## config.mk

```make
export PLATFORM = asap7
export DESIGN_NAME = thread_issue_arbiter_flat
export DESIGN_NICKNAME = d
export VERILOG_FILES = /design/src/rtl/thread_issue_arbiter_if.sv /design/src/rtl/thread_issue_arbiter.sv /design/src/flat_wrapper.sv
export SDC_FILE = /design/constraint.sdc
export NUM_CORES = 1
export LEC_CHECK = 0
export BUFFER_PORTS_ARGS = -buffer_cell BUFx2_ASAP7_75t_R
export CORE_MARGIN = 2
export CORE_UTILIZATION = 30
export CORNER = BC
export DETAILED_ROUTE_END_ITERATION = 10
export HOLD_SLACK_MARGIN = 6.0
export SLEW_MARGIN = 5
export SYNTH_ARGS = -nofsm -noshare
export SYNTH_HDL_FRONTEND = slang
export SYNTH_SLANG_ARGS = --single-unit
```

## constraint.sdc

```tcl
# times in ps, capacitances in fF
create_clock -name clk -period 320 [get_ports clk]
set_input_delay 64 -clock clk [delete_from_list [all_inputs] [get_ports clk]]
set_output_delay 64 -clock clk [all_outputs]
set_load 5 [all_outputs]
```

## src/rtl/thread_issue_arbiter_if.sv

```systemverilog
// Issue-arbiter request/grant bundle. The arbiter sits on the slave side,
// and the thread-select stage driving requests sits on the master side.
`ifndef THREADS_PER_CORE
`define THREADS_PER_CORE 4
`endif

interface thread_issue_arbiter_if #(
  parameter int unsigned NUM_THREADS  = `THREADS_PER_CORE,
  parameter int unsigned WEIGHT_WIDTH = 4
);
  localparam int unsigned IdxW = (NUM_THREADS > 1) ? $clog2(NUM_THREADS) : 1;

  logic [NUM_THREADS-1:0]  request;
  logic                    update_en;
  logic                    weight_wr_en;
  logic [IdxW-1:0]         weight_wr_thread;
  logic [WEIGHT_WIDTH-1:0] weight_wr_value;
  logic [NUM_THREADS-1:0]  grant_oh;
  logic [IdxW-1:0]         grant_idx;
  logic                    grant_valid;
  logic                    perf_starve_override;

  modport master (
    output request, update_en, weight_wr_en, weight_wr_thread, weight_wr_value,
    input  grant_oh, grant_idx, grant_valid, perf_starve_override
  );

  modport slave (
    input  request, update_en, weight_wr_en, weight_wr_thread, weight_wr_value,
    output grant_oh, grant_idx, grant_valid, perf_starve_override
  );
endinterface

```

## src/rtl/thread_issue_arbiter.sv

```systemverilog
// Weighted round-robin thread issue arbiter with starvation override.
// Grant is combinational from the request vector and the registered
// credit/wait/pointer state; the state advances only when update_en is high.
`ifndef THREADS_PER_CORE
`define THREADS_PER_CORE 4
`endif

module thread_issue_arbiter #(
  parameter int unsigned NUM_THREADS  = `THREADS_PER_CORE,
  parameter int unsigned WEIGHT_WIDTH = 4,
  parameter int unsigned STARVE_LIMIT = 15
) (
  input logic                      clk,
  input logic                      reset,
  thread_issue_arbiter_if.slave    bus
);

  localparam int unsigned IdxW  = (NUM_THREADS > 1) ? $clog2(NUM_THREADS) : 1;
  localparam int unsigned WaitW = 5;

  localparam logic [WaitW-1:0]        WaitMax   = '1;
  localparam logic [WaitW-1:0]        StarveThr = WaitW'(STARVE_LIMIT);
  localparam logic [WEIGHT_WIDTH-1:0] WeightOne = WEIGHT_WIDTH'(1);
  localparam logic [WaitW-1:0]        WaitOne   = WaitW'(1);

  // Architectural state
  logic [WEIGHT_WIDTH-1:0] weight_q [NUM_THREADS];
  logic [WEIGHT_WIDTH-1:0] weight_d [NUM_THREADS];
  logic [WEIGHT_WIDTH-1:0] credit_q [NUM_THREADS];
  logic [WEIGHT_WIDTH-1:0] credit_d [NUM_THREADS];
  logic [WaitW-1:0]        wait_q   [NUM_THREADS];
  logic [WaitW-1:0]        wait_d   [NUM_THREADS];
  logic [IdxW-1:0]         last_q, last_d;
  logic                    perf_q, perf_d;

  // Arbitration signals
  logic [NUM_THREADS-1:0]  starved;
  logic [NUM_THREADS-1:0]  credited;
  logic [NUM_THREADS-1:0]  eligible;
  logic                    is_override;
  logic                    is_refill;
  logic                    found;
  logic [IdxW-1:0]         winner;
  logic [NUM_THREADS-1:0]  grant_oh_c;
  logic                    commit;
  logic [WEIGHT_WIDTH-1:0] wr_value_eff;

  // Pick the eligible set: starved threads first, then threads holding
  // credit, and finally any requester (which triggers a credit refill).
  always_comb begin
    starved     = '0;
    credited    = '0;
    eligible    = '0;
    is_override = 1'b0;
    is_refill   = 1'b0;
    for (int n = 0; n < int'(NUM_THREADS); n++) begin
      starved[n]  = bus.request[n] && (wait_q[n] >= StarveThr);
      credited[n] = bus.request[n] && (credit_q[n] != '0);
    end
    if (|starved) begin
      eligible    = starved;
      is_override = 1'b1;
    end else if (|credited) begin
      eligible = credited;
    end else begin
      eligible  = bus.request;
      is_refill = |bus.request;
    end
  end

  // Round-robin scan of the eligible set starting just after last_q.
  always_comb begin
    int unsigned k;
    k      = 0;
    found  = 1'b0;
    winner = '0;
    for (int unsigned i = 1; i <= NUM_THREADS; i++) begin
      k = (32'(last_q) + i) % NUM_THREADS;
      if (!found && eligible[k]) begin
        found  = 1'b1;
        winner = IdxW'(k);
      end
    end
  end

  // One-hot expansion of the winner.
  always_comb begin
    grant_oh_c = '0;
    if (found) begin
      grant_oh_c[winner] = 1'b1;
    end
  end

  assign bus.grant_oh             = grant_oh_c;
  assign bus.grant_idx            = winner;
  assign bus.grant_valid          = found;
  assign bus.perf_starve_override = perf_q;

  assign commit       = bus.update_en && found;
  // A zero weight would lock a thread out of the credited set forever.
  assign wr_value_eff = (bus.weight_wr_value == '0) ? WeightOne : bus.weight_wr_value;

  // Next-state for credits, wait counters, pointer and the override pulse.
  always_comb begin
    last_d = commit ? winner : last_q;
    perf_d = commit && is_override;
    for (int n = 0; n < int'(NUM_THREADS); n++) begin
      weight_d[n] = weight_q[n];
      credit_d[n] = credit_q[n];
      wait_d[n]   = wait_q[n];

      if (commit) begin
        if (is_refill) begin
          // The refill grant itself consumes one of the winner's fresh credits.
          credit_d[n] = grant_oh_c[n] ? (weight_q[n] - WeightOne) : weight_q[n];
        end else if (grant_oh_c[n] && (credit_q[n] != '0)) begin
          // Override grants may land on a zero-credit thread; hold it at zero.
          credit_d[n] = credit_q[n] - WeightOne;
        end
      end

      if (bus.update_en) begin
        if (grant_oh_c[n] || !bus.request[n]) begin
          wait_d[n] = '0;
        end else if (wait_q[n] != WaitMax) begin
          wait_d[n] = wait_q[n] + WaitOne;
        end
      end

      // Software weight write overrides any credit change from this cycle.
      if (bus.weight_wr_en && (bus.weight_wr_thread == IdxW'(n))) begin
        weight_d[n] = wr_value_eff;
        credit_d[n] = wr_value_eff;
      end
    end
  end

  // State registers with asynchronous active-low reset.
  always_ff @(posedge clk or negedge reset) begin
    if (!reset) begin
      for (int n = 0; n < int'(NUM_THREADS); n++) begin
        weight_q[n] <= WeightOne;
        credit_q[n] <= WeightOne;
        wait_q[n]   <= '0;
      end
      // Start the pointer at the top so thread 0 wins the first grant.
      last_q <= IdxW'(NUM_THREADS - 1);
      perf_q <= 1'b0;
    end else begin
      weight_q <= weight_d;
      credit_q <= credit_d;
      wait_q   <= wait_d;
      last_q   <= last_d;
      perf_q   <= perf_d;
    end
  end

endmodule

```

## src/flat_wrapper.sv

```systemverilog
// flat-port wrapper written by rule: the top's interface ports become plain ports
module thread_issue_arbiter_flat 
#(
  parameter int unsigned NUM_THREADS  = `THREADS_PER_CORE,
  parameter int unsigned WEIGHT_WIDTH = 4,
  parameter int unsigned STARVE_LIMIT = 15
)
  (clk, reset, bus_request, bus_update_en, bus_weight_wr_en, bus_weight_wr_thread, bus_weight_wr_value, bus_grant_oh, bus_grant_idx, bus_grant_valid, bus_perf_starve_override);
  thread_issue_arbiter_if #(.NUM_THREADS(NUM_THREADS), .WEIGHT_WIDTH(WEIGHT_WIDTH)) bus_i ();
  input logic clk;
  input logic reset;
  input wire logic [$bits(bus_i.request)-1:0] bus_request;
  input wire logic [$bits(bus_i.update_en)-1:0] bus_update_en;
  input wire logic [$bits(bus_i.weight_wr_en)-1:0] bus_weight_wr_en;
  input wire logic [$bits(bus_i.weight_wr_thread)-1:0] bus_weight_wr_thread;
  input wire logic [$bits(bus_i.weight_wr_value)-1:0] bus_weight_wr_value;
  output wire logic [$bits(bus_i.grant_oh)-1:0] bus_grant_oh;
  output wire logic [$bits(bus_i.grant_idx)-1:0] bus_grant_idx;
  output wire logic [$bits(bus_i.grant_valid)-1:0] bus_grant_valid;
  output wire logic [$bits(bus_i.perf_starve_override)-1:0] bus_perf_starve_override;
  assign bus_i.request = bus_request;
  assign bus_i.update_en = bus_update_en;
  assign bus_i.weight_wr_en = bus_weight_wr_en;
  assign bus_i.weight_wr_thread = bus_weight_wr_thread;
  assign bus_i.weight_wr_value = bus_weight_wr_value;
  assign bus_grant_oh = bus_i.grant_oh;
  assign bus_grant_idx = bus_i.grant_idx;
  assign bus_grant_valid = bus_i.grant_valid;
  assign bus_perf_starve_override = bus_i.perf_starve_override;
  thread_issue_arbiter #(.NUM_THREADS(NUM_THREADS), .WEIGHT_WIDTH(WEIGHT_WIDTH), .STARVE_LIMIT(STARVE_LIMIT)) u_core (.clk(clk), .reset(reset), .bus(bus_i));
endmodule
```

# Word-level counts from Yosys, hierarchy flattened

Index checks and enable logic that the tools add are counted.

Register bits after elaboration: 55
Bits of input ports: 14
Output and inout bits: 8
Word-level logic and storage cells: 162

Add/subtract/negate cells: 16
Magnitude comparators: 10
Equal/unequal tests: 7
Muxes and demuxes: 53
Reduce and logical (&&, ||, !) cells: 62

Operators with widths:

| kind                                                | count |
|---|---|
| two-way mux 4 bit                                   | 24 |
| two-way mux 5 bit                                   | 8 |
| subtractor 4 x 1 -> 4 bit, second input constant    | 8 |
| logical AND 1 bit                                   | 22 |
| adder 5 x 1 -> 5 bit, second input constant         | 4 |
| >= comparator 5 x 4 -> 1 bit, second input constant | 4 |
| != test 5 bit, second input constant                | 4 |
| AND reduction 2 bit                                 | 8 |
| nonzero test 2 bit                                  | 8 |
| nonzero test 4 bit                                  | 4 |
| < comparator 2 x 3 -> 1 bit, second input constant  | 5 |
| two-way mux 1 bit                                   | 12 |
| nonzero test 3 bit                                  | 4 |
| OR reduction 4 bit                                  | 3 |
| binary-select mux 1 bit (select 2 bit)              | 4 |
| two-way mux 2 bit                                   | 4 |
| logical NOT 1 bit                                   | 7 |
| adder 2 x 1 -> 2 bit, second input constant         | 2 |
| adder 2 bit, second input constant                  | 2 |
| == test 2 bit, second input constant                | 2 |
| logical NOT 4 bit                                   | 1 |
| logical OR 1 bit                                    | 4 |
| demux 1 bit (select 2 bit)                          | 1 |
| == test 2 x 1 -> 1 bit, second input constant       | 1 |
| 2 further kinds                                     | 2 |

# Longest topological paths before layout

Gate-level depths: netlist of run 1.

Depth in word-level cells: 27
Gate-level depth with buffers: 13
Depth with buffers taken out: 10

# Least setup slack after synthesis of run 1

OpenSTA, ideal clock, no wires.

Path type: reg2reg
Start point: register u_core.wait_q[10] (netlist name)
End point: register u_core.wait_q[12] (netlist name)
Library setup time: 15.4 ps
Data arrival time: 319.9 ps
Data required time: 304.6 ps
Setup slack: -15.4 ps
Stages on the path, launching flop included: 13
Buffers on the path: 2
Period minus slack after synthesis: 335.4 ps
Cells stage by stage: DFFASRHQNx1 OR4x2 AO21x1 AND4x2 BUFx6f AO21x1 AO221x1 AOI22x1 INVx1 BUFx3 AO21x1 OR5x1 OAI21x1

Longest elaborated chain between the ends: 24
Elaborated cells between the ends (all ways): 39
Classes of those cells: 1 x add/sub; 3 x order compare; 1 x eq/ne; 22 x mux; 12 x reduce/logical

RTL lines:

| what                                                                                              | RTL line                    | text |
|---|---|---|
| from (decl)                                                                                       | thread_issue_arbiter.sv:31  | `logic [WaitW-1:0] wait_q [NUM_THREADS];` |
| from (signal assigned)                                                                            | thread_issue_arbiter.sv:152 | `wait_q <= wait_d;` |
| >= comparator 5 x 4 -> 1 bit *                                                                    | thread_issue_arbiter.sv:57  | `starved[n] = bus.request[n] && (wait_q[n] >= StarveThr);` |
| logical AND 1 bit *                                                                               | thread_issue_arbiter.sv:57  |  |
| OR reduction 4 bit                                                                                | thread_issue_arbiter.sv:60  | `if (\|starved) begin` |
| two-way mux 4 bit *                                                                               | thread_issue_arbiter.sv:60  |  |
| binary-select mux 1 bit (select 2 bit)                                                            | thread_issue_arbiter.sv:79  | `if (!found && eligible[k]) begin` |
| two-way mux 1 bit (not written as such)                                                           | thread_issue_arbiter.sv:79  |  |
| two-way mux 1 bit                                                                                 | thread_issue_arbiter.sv:79  |  |
| logical NOT 1 bit                                                                                 | thread_issue_arbiter.sv:79  |  |
| [... 8 more ...]                                                                                  | --                          |  |
| via bus_grant_idx[0]                                                                              | flat_wrapper.sv:18          | `output wire logic [$bits(bus_i.grant_idx)-1:0] bus_grant_idx;` |
| < comparator 2 x 3 -> 1 bit (not written as such) or >= comparator 2 x 1 -> 1 bit (tied branches) | thread_issue_arbiter.sv:90  | `grant_oh_c[winner] = 1'b1;` |
| logical AND 1 bit (not written as such)                                                           | thread_issue_arbiter.sv:90  |  |
| two-way mux 1 bit (not written as such)                                                           | thread_issue_arbiter.sv:90  |  |
| demux 1 bit (select 2 bit) *                                                                      | thread_issue_arbiter.sv:90  |  |
| two-way mux 4 bit *                                                                               | thread_issue_arbiter.sv:89  | `if (found) begin` |
| logical OR 1 bit *                                                                                | thread_issue_arbiter.sv:123 | `if (grant_oh_c[n] \|\| !bus.request[n]) begin` |
| nonzero test 2 bit (no line)                                                                      | --                          |  |
| AND reduction 2 bit (no line)                                                                     | --                          |  |

The timed path passes the listed nets; every way through them passes the cells marked *. The select of a mux whose other input is x is not followed.
A chain may end at the register's enable or synchronous reset.

# Final worst setup path of run 1

Start point: register u_core.wait_q[11] (netlist name)
End point: output port bus_grant_oh[1]

Longest elaborated chain between the ends: 21
Elaborated cells between the ends (all ways): 32
Classes of those cells: 3 x order compare; 20 x mux; 9 x reduce/logical

RTL lines:

| what                                                                                              | RTL line                   | text |
|---|---|---|
| >= comparator 5 x 4 -> 1 bit *                                                                    | thread_issue_arbiter.sv:57 |  |
| logical AND 1 bit *                                                                               | thread_issue_arbiter.sv:57 |  |
| OR reduction 4 bit                                                                                | thread_issue_arbiter.sv:60 |  |
| two-way mux 4 bit *                                                                               | thread_issue_arbiter.sv:60 |  |
| binary-select mux 1 bit (select 2 bit)                                                            | thread_issue_arbiter.sv:79 |  |
| two-way mux 1 bit (not written as such)                                                           | thread_issue_arbiter.sv:79 |  |
| two-way mux 1 bit                                                                                 | thread_issue_arbiter.sv:79 |  |
| logical NOT 1 bit                                                                                 | thread_issue_arbiter.sv:79 |  |
| [... 5 more ...]                                                                                  | --                         |  |
| logical NOT 1 bit                                                                                 | thread_issue_arbiter.sv:79 |  |
| logical AND 1 bit                                                                                 | thread_issue_arbiter.sv:79 |  |
| two-way mux 2 bit                                                                                 | thread_issue_arbiter.sv:79 |  |
| < comparator 2 x 3 -> 1 bit (not written as such) or >= comparator 2 x 1 -> 1 bit (tied branches) | thread_issue_arbiter.sv:90 |  |
| logical AND 1 bit (not written as such)                                                           | thread_issue_arbiter.sv:90 |  |
| two-way mux 1 bit (not written as such)                                                           | thread_issue_arbiter.sv:90 |  |
| demux 1 bit (select 2 bit)                                                                        | thread_issue_arbiter.sv:90 |  |
| two-way mux 4 bit *                                                                               | thread_issue_arbiter.sv:89 |  |
| to (decl)                                                                                         | flat_wrapper.sv:17         | `output wire logic [$bits(bus_i.grant_oh)-1:0] bus_grant_oh;` |

Mark *: on every way between the ends. The rest lies on a longest branch, timed or not. The select of a mux whose other input is x is not followed.

==> flow_summary_export.csv, run 1 <==
group,metric,value,unit
route,ant_nets,0,
setup_path,r2r-end,"u_core.credit_q[14]",
status,violations,"negative setup slack",
grt,grt_pass1_vias,4601,
setup_path,ff2ff_setup_slack,-5,ps
setup_path,crit_slowest_cell,"DFFASRHQNx1",
route,vias,5077,
die,rows,51,
clocking,cts_tree,"built",
hold_path,min_path_cells,3,
clocking,cts.sinks,55,
timing,hold_viol_final,0,
timing,slew_headroom,54.4,%
synthesis,synth.largest_area_cell,"DFFASRHQNx1",
synthesis,yosysWarnings,1,
clocking,cts_root_buf,"BUFx4",
setup_path,start_kind,"register",
power,power_density,22800,nW/um^2
die,die_h,18.1,microns
synthesis,syn-cell-area,59.7,sq um
cells_and_area,diodes,0,
synthesis,ys_ff_latch,55,
clocking,postCtsHoldBufs,0,
clocking,cts_buffer_depth,2,
timing,timing.final.max_slew_violations,0,
setup_path,worstPathCellList,"OR4x2 -> AO21x1 -> AND4x2 -> AO21x1 -> AO32x1 -> OR2x2 -> BUFx3 -> AND2x4 -> BUFx6f",
placed_design,gp_congestion,0.564,
placed_design,placed_area,72.7,sq um
placed_design,dp_slack,-14.5,ps
hold_path,min_from,"bus_weight_wr_value[1]",
grt,grt.total_usage,5.38,%
synthesis,ys.flop_type,"DFFASRHQNx1",
cells_and_area,final_nets,636,
route,drc,0,
route,drtPass1Iterations,4,
die,die_w,18.1,microns
timing,worst_pin_slew,146,ps
cells_and_area,multi_input_area,35.3,sq um
placed_design,dp_hpwl,1080,microns
clocking,cts_inserted_buffers,5,
cells_and_area,final_area,77.4,sq um
cells_and_area,finalNonFillerCells,725,
setup_path,cp-end-kind,"output pin",
route,viasPerCell,7.00,
placed_design,dp_cells,694,
flow_run,max_cap_viol_count,0,
setup_path,worst_path_largest_cell_delay,47,ps
synthesis,synth.top_cell.area_share,34.9,%
hold_path,min_to,"u_core.credit_q[13]",
route,dr.first_iter.drc_count,139,
route,finalWirelength,1470,microns
cells_and_area,syn2layout_area_growth,29.7,%
placed_design,numPortBuffers,21,
grt,grt_max_degree,37,
timing,setup_ws,-24.5,ps
setup_path,cp_common_cell,"AO21x1",
timing,fin_crit_sh,108,%
synthesis,yosysSeqAreaShare,34.9,%
setup_path,regToRegStartpoint,"u_core.wait_q[11]",
power,leakagePower,44.2,nW
setup_path,cp.required,256,ps
timing,tns,-141,ps
route,wl_m2,618,microns
status,outcome,"finished with violations",
synthesis,synth.avg_cell_area,0.132,sq um
power,ir_drop,6740,uV
cells_and_area,ff_latch_area,20.8,sq um
cells_and_area,drive_above_1_share,40.8,%
die,dieArea,328,sq um
setup_path,r2r_cells,13,
route,wl_per_cell,2.03,microns
timing,fmax,2900,MHz
synthesis,yosys-top-cells-area,"DFFASRHQNx1 35%, AO21x1 5.6%, OA21x2 5.0%, AOI21x1 4.5%, AND2x2 4.3%",
clocking,clock_latency,47,ps
grt,overflow,0,
timing,clock_skew,4.23,ps
route,wl_m4,129,microns
cells_and_area,layout_commonest_cell,"BUFx3",
synthesis,async_reset_ff_share,100,%
clocking,path_clk_slew,24,ps
route,wl_m3,703,microns
timing,finalSetupViolCount,11,
setup_path,path_class,"register to output pin",
setup_path,crit_fanout,7,
timing,fin_crit,345,ps
hold_path,hold_class,"input port to register",
die,ios,22,
die,coreArea,193,sq um
setup_path,arrival,281,ps
die,start_util,30.9,%
timing,rsz0062_at_grt,"yes",
cells_and_area,fill_cells,918,
synthesis,synth_cell_types,39,
synthesis,synthCells,452,
cells_and_area,layout_common_cells,"94 x BUFx3, 55 x DFFASRHQNx1, 55 x TIEHIx1, 52 x INVx1, 36 x AO21x1",
grt,grt_pass1_wl,2310,microns
clocking,clock_tree.htree_level_count,2,
sequential cells by signal, indices dropped and copies added, names as in the netlist:
name	cells
u_core.bus.perf_starve_override	1
u_core.credit_q	16
u_core.last_q	2
u_core.wait_q	20
u_core.weight_q	16
cell usage after synthesis, types with 2 or more instances:
master / n
DFFASRHQNx1: 55
BUFx2: 17
AOI22x1: 2
OR3x1: 12
AO32x1: 3
AOI211x1: 4
NAND2x1: 22
BUFx3: 3
OA22x2: 3
AND3x1: 22
XOR2x2: 2
AND2x2: 29
NOR2x1: 18
OA21x2: 29
AO22x1: 5
AO221x1: 11
OR5x1: 5
AND4x2: 2
OAI21x1: 12
OA211x2: 10
AND5x1: 4
BUFx6f: 2
NAND3x1: 2
OR4x1: 18
OR2x2: 7
XNOR2x2: 6
AOI21x1: 23
AO21x1: 38
AND4x1: 12
OAI22x1: 5
INVx1: 54
AO31x2: 8
worst max path at each step:
stage                      startpoint             endpoint  slack, ps
floorplan           u_core.wait_q[10]  u_core.credit_q[12]         -6
global placement    u_core.wait_q[10]  u_core.credit_q[14]        -10
detailed placement  u_core.wait_q[10]  u_core.credit_q[14]        -14
CTS                  u_core.wait_q[8]      bus_grant_oh[0]        -27
global route         u_core.wait_q[8]      bus_grant_oh[1]        -33
finish              u_core.wait_q[11]      bus_grant_oh[1]        -25
stage by stage:
stage	power (mW)	hold slack, ps	utilization (%)
finish	1.76	36.8	40.0
global route	1.83	34.0	40.0
global placement	1.46	38.5	37.6
detailed placement	1.46	38.8	37.6
CTS	1.72	36.1	39.4
floorplan	1.17	37.0	-
what timing repair did:
item / 4_1_cts / 5_1_grt
gates resized for setup: 34 / 20
cloned: 0 / 1
pin swaps: 15 / 12
setup buffers: 17 / 6
endpoints found under the setup margin: 28 / 32
metal layers:
layer	track usage, %	part of all wire, %
M3	10.3	48
M6	0	0
M4	1.97	8.8
M5	1.08	1.5
M7	0	0
M2	12.9	42
critical path, delay by kind of cell (launching register included):
| family | cells | cell delay (ps) |
|---|---|---|
| and+or+nand+nor | 4 | 92 |
| AOI/OAI and AO/OA | 3 | 62 |
| DFF | 1 | 47 |
| buffers and inverters | 2 | 30 |
power breakdown:
group	internal, mW	switching, mW	leakage, nW
Sequential	0.326	0.0592	6.19
Combinational	0.664	0.561	37.2
Clock	0.0634	0.0906	0.739
Total	1.05	0.711	44.2
kinds of logic after synthesis:
| logic type | synth area share, % |
|---|---|
| compound gates | 31.3 |
| xor+xnor | 2.15 |
| buf+inv | 7.11 |
| flops | 34.9 |
| other cells | 0.0733 |
| simple gates | 24.4 |
final cells by class:
cell class	count	area share, %
Inverter	55	3.20
Tie cell	55	3.11
Multi-Input combinational cell	319	45.6
Clock buffer	6	0.961
Tap cell	102	3.84
Clock inverter	2	0.226
Sequential cell	55	26.9
Timing Repair Buffer	131	16.1
No activity file was read; power rests on OpenSTA's default activity.
==> inputs of run 2 (changes only) <==
RECOVER_POWER = 100   (was unset)
SLEW_MARGIN = unset   (was 5)
==> run 2 against run 1 <==
  * The run still ends with negative setup slack unresolved
  * Wire length increased by 0.41%
  * Worst setup slack got worse by 0.074 ps
  * Core utilization decreased by 0.068 points
  * Combinational power about the same
  * Maximum frequency about the same
  * Via count increased by 0.20%
  * Sequential share of layout area about the same
  * Largest power group unchanged
  * Highest routed layer unchanged
==> flow_summary_export.csv, run 2 (synthesis results as in run 1) <==
group,metric,value,unit
power,pwr-share-clk,8.7,%
clocking,cts_buffer_depth,2,
cells_and_area,finalNonFillerCells,725,
die,coreArea,193,sq um
placed_design,dp_slack,-14.5,ps
timing,fin_crit,345,ps
cells_and_area,final_nets,636,
power,pwr-share-comb,69.4,%
setup_path,path_buf_inv,2,
grt,m3_usage,10.3,%
setup_path,crit_fanout,7,
power,p_int,1.05,mW
die,die_w,18.1,microns
cells_and_area,layout_commonest_cell,"BUFx3",
grt,overflow,0,
grt,grt_pass1_wl,2310,microns
setup_path,worst_path_largest_cell_delay,47,ps
setup_path,path_class,"register to output pin",
timing,finalSetupViolCount,14,
grt,m2_usage,12.9,%
placed_design,numPortBuffers,21,
grt,top_usage_layer,"M2",
setup_path,worstPathCellList,"OR4x2 -> AO21x1 -> AND4x2 -> AO21x1 -> AO32x1 -> OR2x2 -> BUFx3 -> AND2x4 -> BUFx6f",
clocking,path_clk_slew,24,ps
clocking,clock_latency,47,ps
cells_and_area,fill_cells,922,
clocking,cts_root_buf,"BUFx4",
clocking,cts.sinks,55,
power,ir_drop,6720,uV
timing,timing.final.max_slew_violations,0,
cells_and_area,largest_registers,"u_core.wait_q (20), u_core.credit_q (16), u_core.weight_q (16)",
cells_and_area,ff_latch_area,20.8,sq um
cells_and_area,syn2layout_area_growth,29.5,%
cells_and_area,post-route-util,40.0,%
clocking,cts_inserted_buffers,5,
route,drtPass1Iterations,4,
cells_and_area,layout_common_cells,"90 x BUFx3, 55 x DFFASRHQNx1, 55 x TIEHIx1, 52 x INVx1, 37 x AO21x1",
cells_and_area,largest_register_ff_count,20,
placed_design,dp_cells,694,
route,vias,5087,
timing,tns,-156,ps
timing,hold_viol_final,0,
grt,grt_max_degree,37,
placed_design,placed_area,72.7,sq um
timing,worst_pin_slew,146,ps
die,rows,51,
setup_path,cp_common_cell,"AO21x1",
power,netSwitchingPower,0.710,mW
grt,grt_pass1_vias,4601,
setup_path,start_kind,"register",
setup_path,cp-end-kind,"output pin",
route,wl_per_cell,2.04,microns
power,seq_power_share,21.9,%
die,ios,22,
power,leakagePower,44.0,nW
power,p_sw_share,40.4,%
clocking,clock_tree.htree_level_count,2,
cells_and_area,multi_input_area,35.3,sq um
clocking,postCtsHoldBufs,0,
die,start_util,30.9,%
timing,rsz0062_at_grt,"yes",
grt,m4_usage,1.97,%
status,violations,"negative setup slack",
cells_and_area,final_area,77.3,sq um
setup_path,arrival,281,ps
timing,fmax,2900,MHz
timing,clock_skew,3.73,ps
power,finalPower,1.76,mW
cells_and_area,diodes,0,
placed_design,dp_hpwl,1080,microns
route,viasPerCell,7.02,
power,power_density,22800,nW/um^2
route,dr.first_iter.drc_count,141,
route,ant_nets,0,
placed_design,gp_congestion,0.564,
flow_run,max_cap_viol_count,0,
setup_path,crit_slowest_cell,"DFFASRHQNx1",
die,dieArea,328,sq um
cells_and_area,top_register,"u_core.wait_q",
die,die_h,18.1,microns
timing,fin_crit_sh,108,%
route,drc,0,
setup_path,cp_top_family,"simple AND/OR/NAND/NOR gates",
timing,setup_ws,-24.6,ps
setup_path,cp.required,256,ps
cells_and_area,drive_above_1_share,40.4,%
grt,grt.total_usage,5.38,%
status,outcome,"finished with violations",
timing,slew_headroom,54.3,%
clocking,cts_tree,"built",
hold_path,hold_class,"input port to register",
timing,fin_hold_ws,36.7,ps
route,finalWirelength,1480,microns
run 2: changes by cell type in the layout (fill, tap and decap cells not counted):
cell / before / now
AND4x1: 9 / 10
AO21x2: 2 / 1
AND4x2: 5 / 4
BUFx2: 15 / 20
AO21x1: 36 / 37
BUFx3: 94 / 90
BUFx4f: 2 / 1
run 2: final timing paths:
path | start | end | slack, ps | cells after the start
max reg2reg | u_core.wait_q[11] | u_core.credit_q[14] | -7 | 13
min | bus_weight_wr_value[1] | u_core.credit_q[13] | 37 | 3
min reg2reg | u_core.wait_q[3] | u_core.wait_q[3] | 50 | 2
max in group asynchronous | reset | u_core.wait_q[19] | 214 | 2
min in group asynchronous | reset | u_core.wait_q[8] | 37 | 1
max | u_core.wait_q[11] | bus_grant_oh[1] | -25 | 9
run 2: per-layer routing:
layer  routed length (microns)  vias to the layer above
M7                           0                        -
M6                           0                        0
M5                          21                        0
M4                         135                       18
M3                         705                      291
M2                         616                     2857
M1                           -                     1921
run 2: power groups by stage:
| stage | Sequential, mW | Clock [mW] | Combinational, mW |
|---|---|---|---|
| floorplan | 0.426 | 0 | 0.741 |
| global placement | 0.393 | 0 | 1.06 |
| detailed placement | 0.395 | 0 | 1.07 |
| CTS | 0.385 | 0.158 | 1.18 |
| global route | 0.390 | 0.165 | 1.27 |
| finish | 0.385 | 0.154 | 1.22 |
run 2: area by class of cell:
cell class,instances,area share (%)
tap,102,3.85
clock buffer,6,0.962
timing repair buffer,131,16.0
tie,55,3.11
multi-input combinational,319,45.7
sequential,55,27.0
clock inverter,2,0.226
inverter,55,3.21
run 2: repair_timing:
action	CTS	global route
pin swaps	15	12
setup endpoints to repair	28	32
resized for setup	34	20
gates cloned	0	1
setup buffers	17	6
endpoints found under the hold margin	0	0
run 2: worst register-to-register path, stage by stage (launching register included):
cell	delay, ps
DFFASRHQNx1	47
OR4x2	35
AO21x1	16
AND4x2	20
AOI21x1	18
BUFx2	18
AND4x1	33
INVx4	9
BUFx6f	14
OA211x2	29
AO32x2	33
BUFx6f	18
NOR3x1	7
AO221x1	17
==> inputs of run 3 (changes only) <==
BUFFER_PORTS_ARGS = -buffer_cell BUFx4_ASAP7_75t_R   (was -buffer_cell BUFx2_ASAP7_75t_R)
TNS_END_PERCENT = 50   (was unset)
clock period = 290 ps   (was 320 ps; I/O delays follow)
==> run 3 against run 2 <==
  * The run still ends with negative setup slack unresolved
  * Hold slack got worse by 3.5 ps
  * Critical path depth did not move
  * Non-clock buffer count rose by 21
  * Register-to-register slack got worse by 22 ps
  * Total power rose by 15%
  * Global-route usage rose by 0.18 points
  * Worst setup slack got worse by 30 ps
  * Core utilization rose by 1.6 points
  * Cell count rose by 2.9%
  * Clock power rose by 11%
  * Largest cell class unchanged
==> flow_summary_export.csv, run 3 (synthesis results as in run 1) <==
group,metric,value,unit
status,outcome,"finished with violations",
status,violations,"negative setup slack",
die,dieArea,328,sq um
placed_design,dp_cells,708,
clocking,clock_latency,47,ps
power,leakagePower,47.8,nW
die,die_w,18.1,microns
setup_path,start_kind,"register",
grt,grt_max_degree,56,
setup_path,r2r_cells,14,
placed_design,gp_congestion,0.566,
placed_design,dp_slack,-41.0,ps
flow_run,max_cap_viol_count,0,
hold_path,min_path_cells,2,
cells_and_area,diodes,0,
cells_and_area,multi_input_area,35.5,sq um
cells_and_area,fill_cells,975,
timing,fin_hold_ws,33.2,ps
timing,slew_headroom,35.9,%
clocking,cts_tree,"built",
cells_and_area,largest_register_ff_count,20,
timing,fin_crit,344,ps
setup_path,cp-end-kind,"output pin",
placed_design,dp_hpwl,1120,microns
die,die_h,18.1,microns
cells_and_area,top_register,"u_core.wait_q",
cells_and_area,ff_latch_area,20.8,sq um
timing,worst_pin_slew,205,ps
setup_path,arrival,286,ps
timing,fmax,2900,MHz
die,ios,22,
setup_path,path_class,"register to output pin",
die,coreArea,193,sq um
timing,timing.final.max_slew_violations,0,
power,finalPower,2.03,mW
timing,hold_viol_final,0,
hold_path,hold_class,"input port to register",
die,start_util,30.9,%
route,drc,0,
setup_path,cp.required,232,ps
cells_and_area,finalNonFillerCells,746,
grt,grt_pass1_wl,2390,microns
cells_and_area,layout_commonest_cell,"BUFx3",
route,ant_nets,0,
grt,overflow,0,
die,rows,51,
clocking,clock_tree.htree_level_count,2,
cells_and_area,final_nets,657,
route,viasPerCell,6.88,
route,wl_per_cell,2.02,microns
timing,fin_crit_sh,119,%
clocking,cts_buffer_depth,2,
grt,grt_pass1_vias,4715,
timing,finalSetupViolCount,31,
clocking,postCtsHoldBufs,0,
grt,grt.total_usage,5.56,%
clocking,path_clk_slew,24,ps
cells_and_area,syn2layout_area_growth,34.8,%
cells_and_area,drive_above_1_share,42.9,%
setup_path,crit_fanout,8,
route,drtPass1Iterations,4,
placed_design,numPortBuffers,21,
timing,clock_skew,3.53,ps
power,power_density,25200,nW/um^2
clocking,cts.sinks,55,
power,ir_drop,7190,uV
route,finalWirelength,1510,microns
timing,rsz0062_at_grt,"yes",
route,dr.first_iter.drc_count,72,
cells_and_area,layout_common_cells,"107 x BUFx3, 55 x DFFASRHQNx1, 55 x TIEHIx1, 52 x INVx1, 35 x AO21x1",
timing,setup_ws,-54.4,ps
clocking,cts_inserted_buffers,5,
cells_and_area,largest_registers,"u_core.wait_q (20), u_core.credit_q (16), u_core.weight_q (16)",
clocking,cts_root_buf,"BUFx4",
route,vias,5131,
## run 3: cell count changes in the layout (fill, tap and decap cells not counted), sizes merged
cell / delta
BUF: +21
## run 3: what timing repair did
item | CTS | global route
setup endpoints to repair | 41 | 42
pin swaps | 40 | 19
gates resized for setup | 47 | 11
setup buffers | 21 | 11
cloned | 1 | 0
## run 3: per-layer routing
layer | routed length, microns | up-vias | global-route usage [%]
M7 | 0 | - | 0
M6 | 0 | 0 | 0
M5 | 16 | 0 | 0.829
M4 | 160 | 16 | 1.73
M3 | 739 | 284 | 11.1
M2 | 589 | 2868 | 13.2
M1 | - | 1963 | -
## run 3: worst max-delay path, stage by stage, from the launching register on
cell	delay, ps
DFFASRHQNx1	46
OR4x2	34
AO21x1	17
AND4x2	22
AO21x1	22
AO221x1	29
AOI22x1	17
INVx2	15
AND2x4	19
BUFx6f	14
## run 3: path summary, 6_finish.rpt
path / startpoint / to / slack (ps)
max: u_core.wait_q[13] / bus_grant_oh[1] / -54
min: bus_weight_wr_value[2] / u_core.weight_q[14] / 33
max reg2reg: u_core.wait_q[0] / u_core.credit_q[10] / -29
min reg2reg: u_core.wait_q[3] / u_core.wait_q[3] / 49
max in group asynchronous: reset / u_core.weight_q[12] / 162
min in group asynchronous: reset / u_core.wait_q[12] / 45
## run 3: area by class of cell
class | instances | area share (%)
clock buffers | 6 | 0.925
clock inverters | 2 | 0.218
inverters | 55 | 3.10
multi-input cells | 319 | 44.1
flip-flops and latches | 55 | 25.9
well taps | 102 | 3.70
tie cells | 55 | 2.99
repair buffers | 152 | 19.0
## run 3: metrics by stage
step                setup TNS (ps)  util [%]  area, sq um
floorplan                     -734         -         62.5
global route                 -1048      41.6         80.4
detailed placement           -1169      38.7         74.9
CTS                           -834      41.1         79.4
global placement             -1088      38.7         74.9
finish                        -788      41.6         80.4
## run 3: power by group
group	internal, mW	switching [mW]
logic	0.800	0.635
registers	0.360	0.0651
clock network	0.0696	0.101
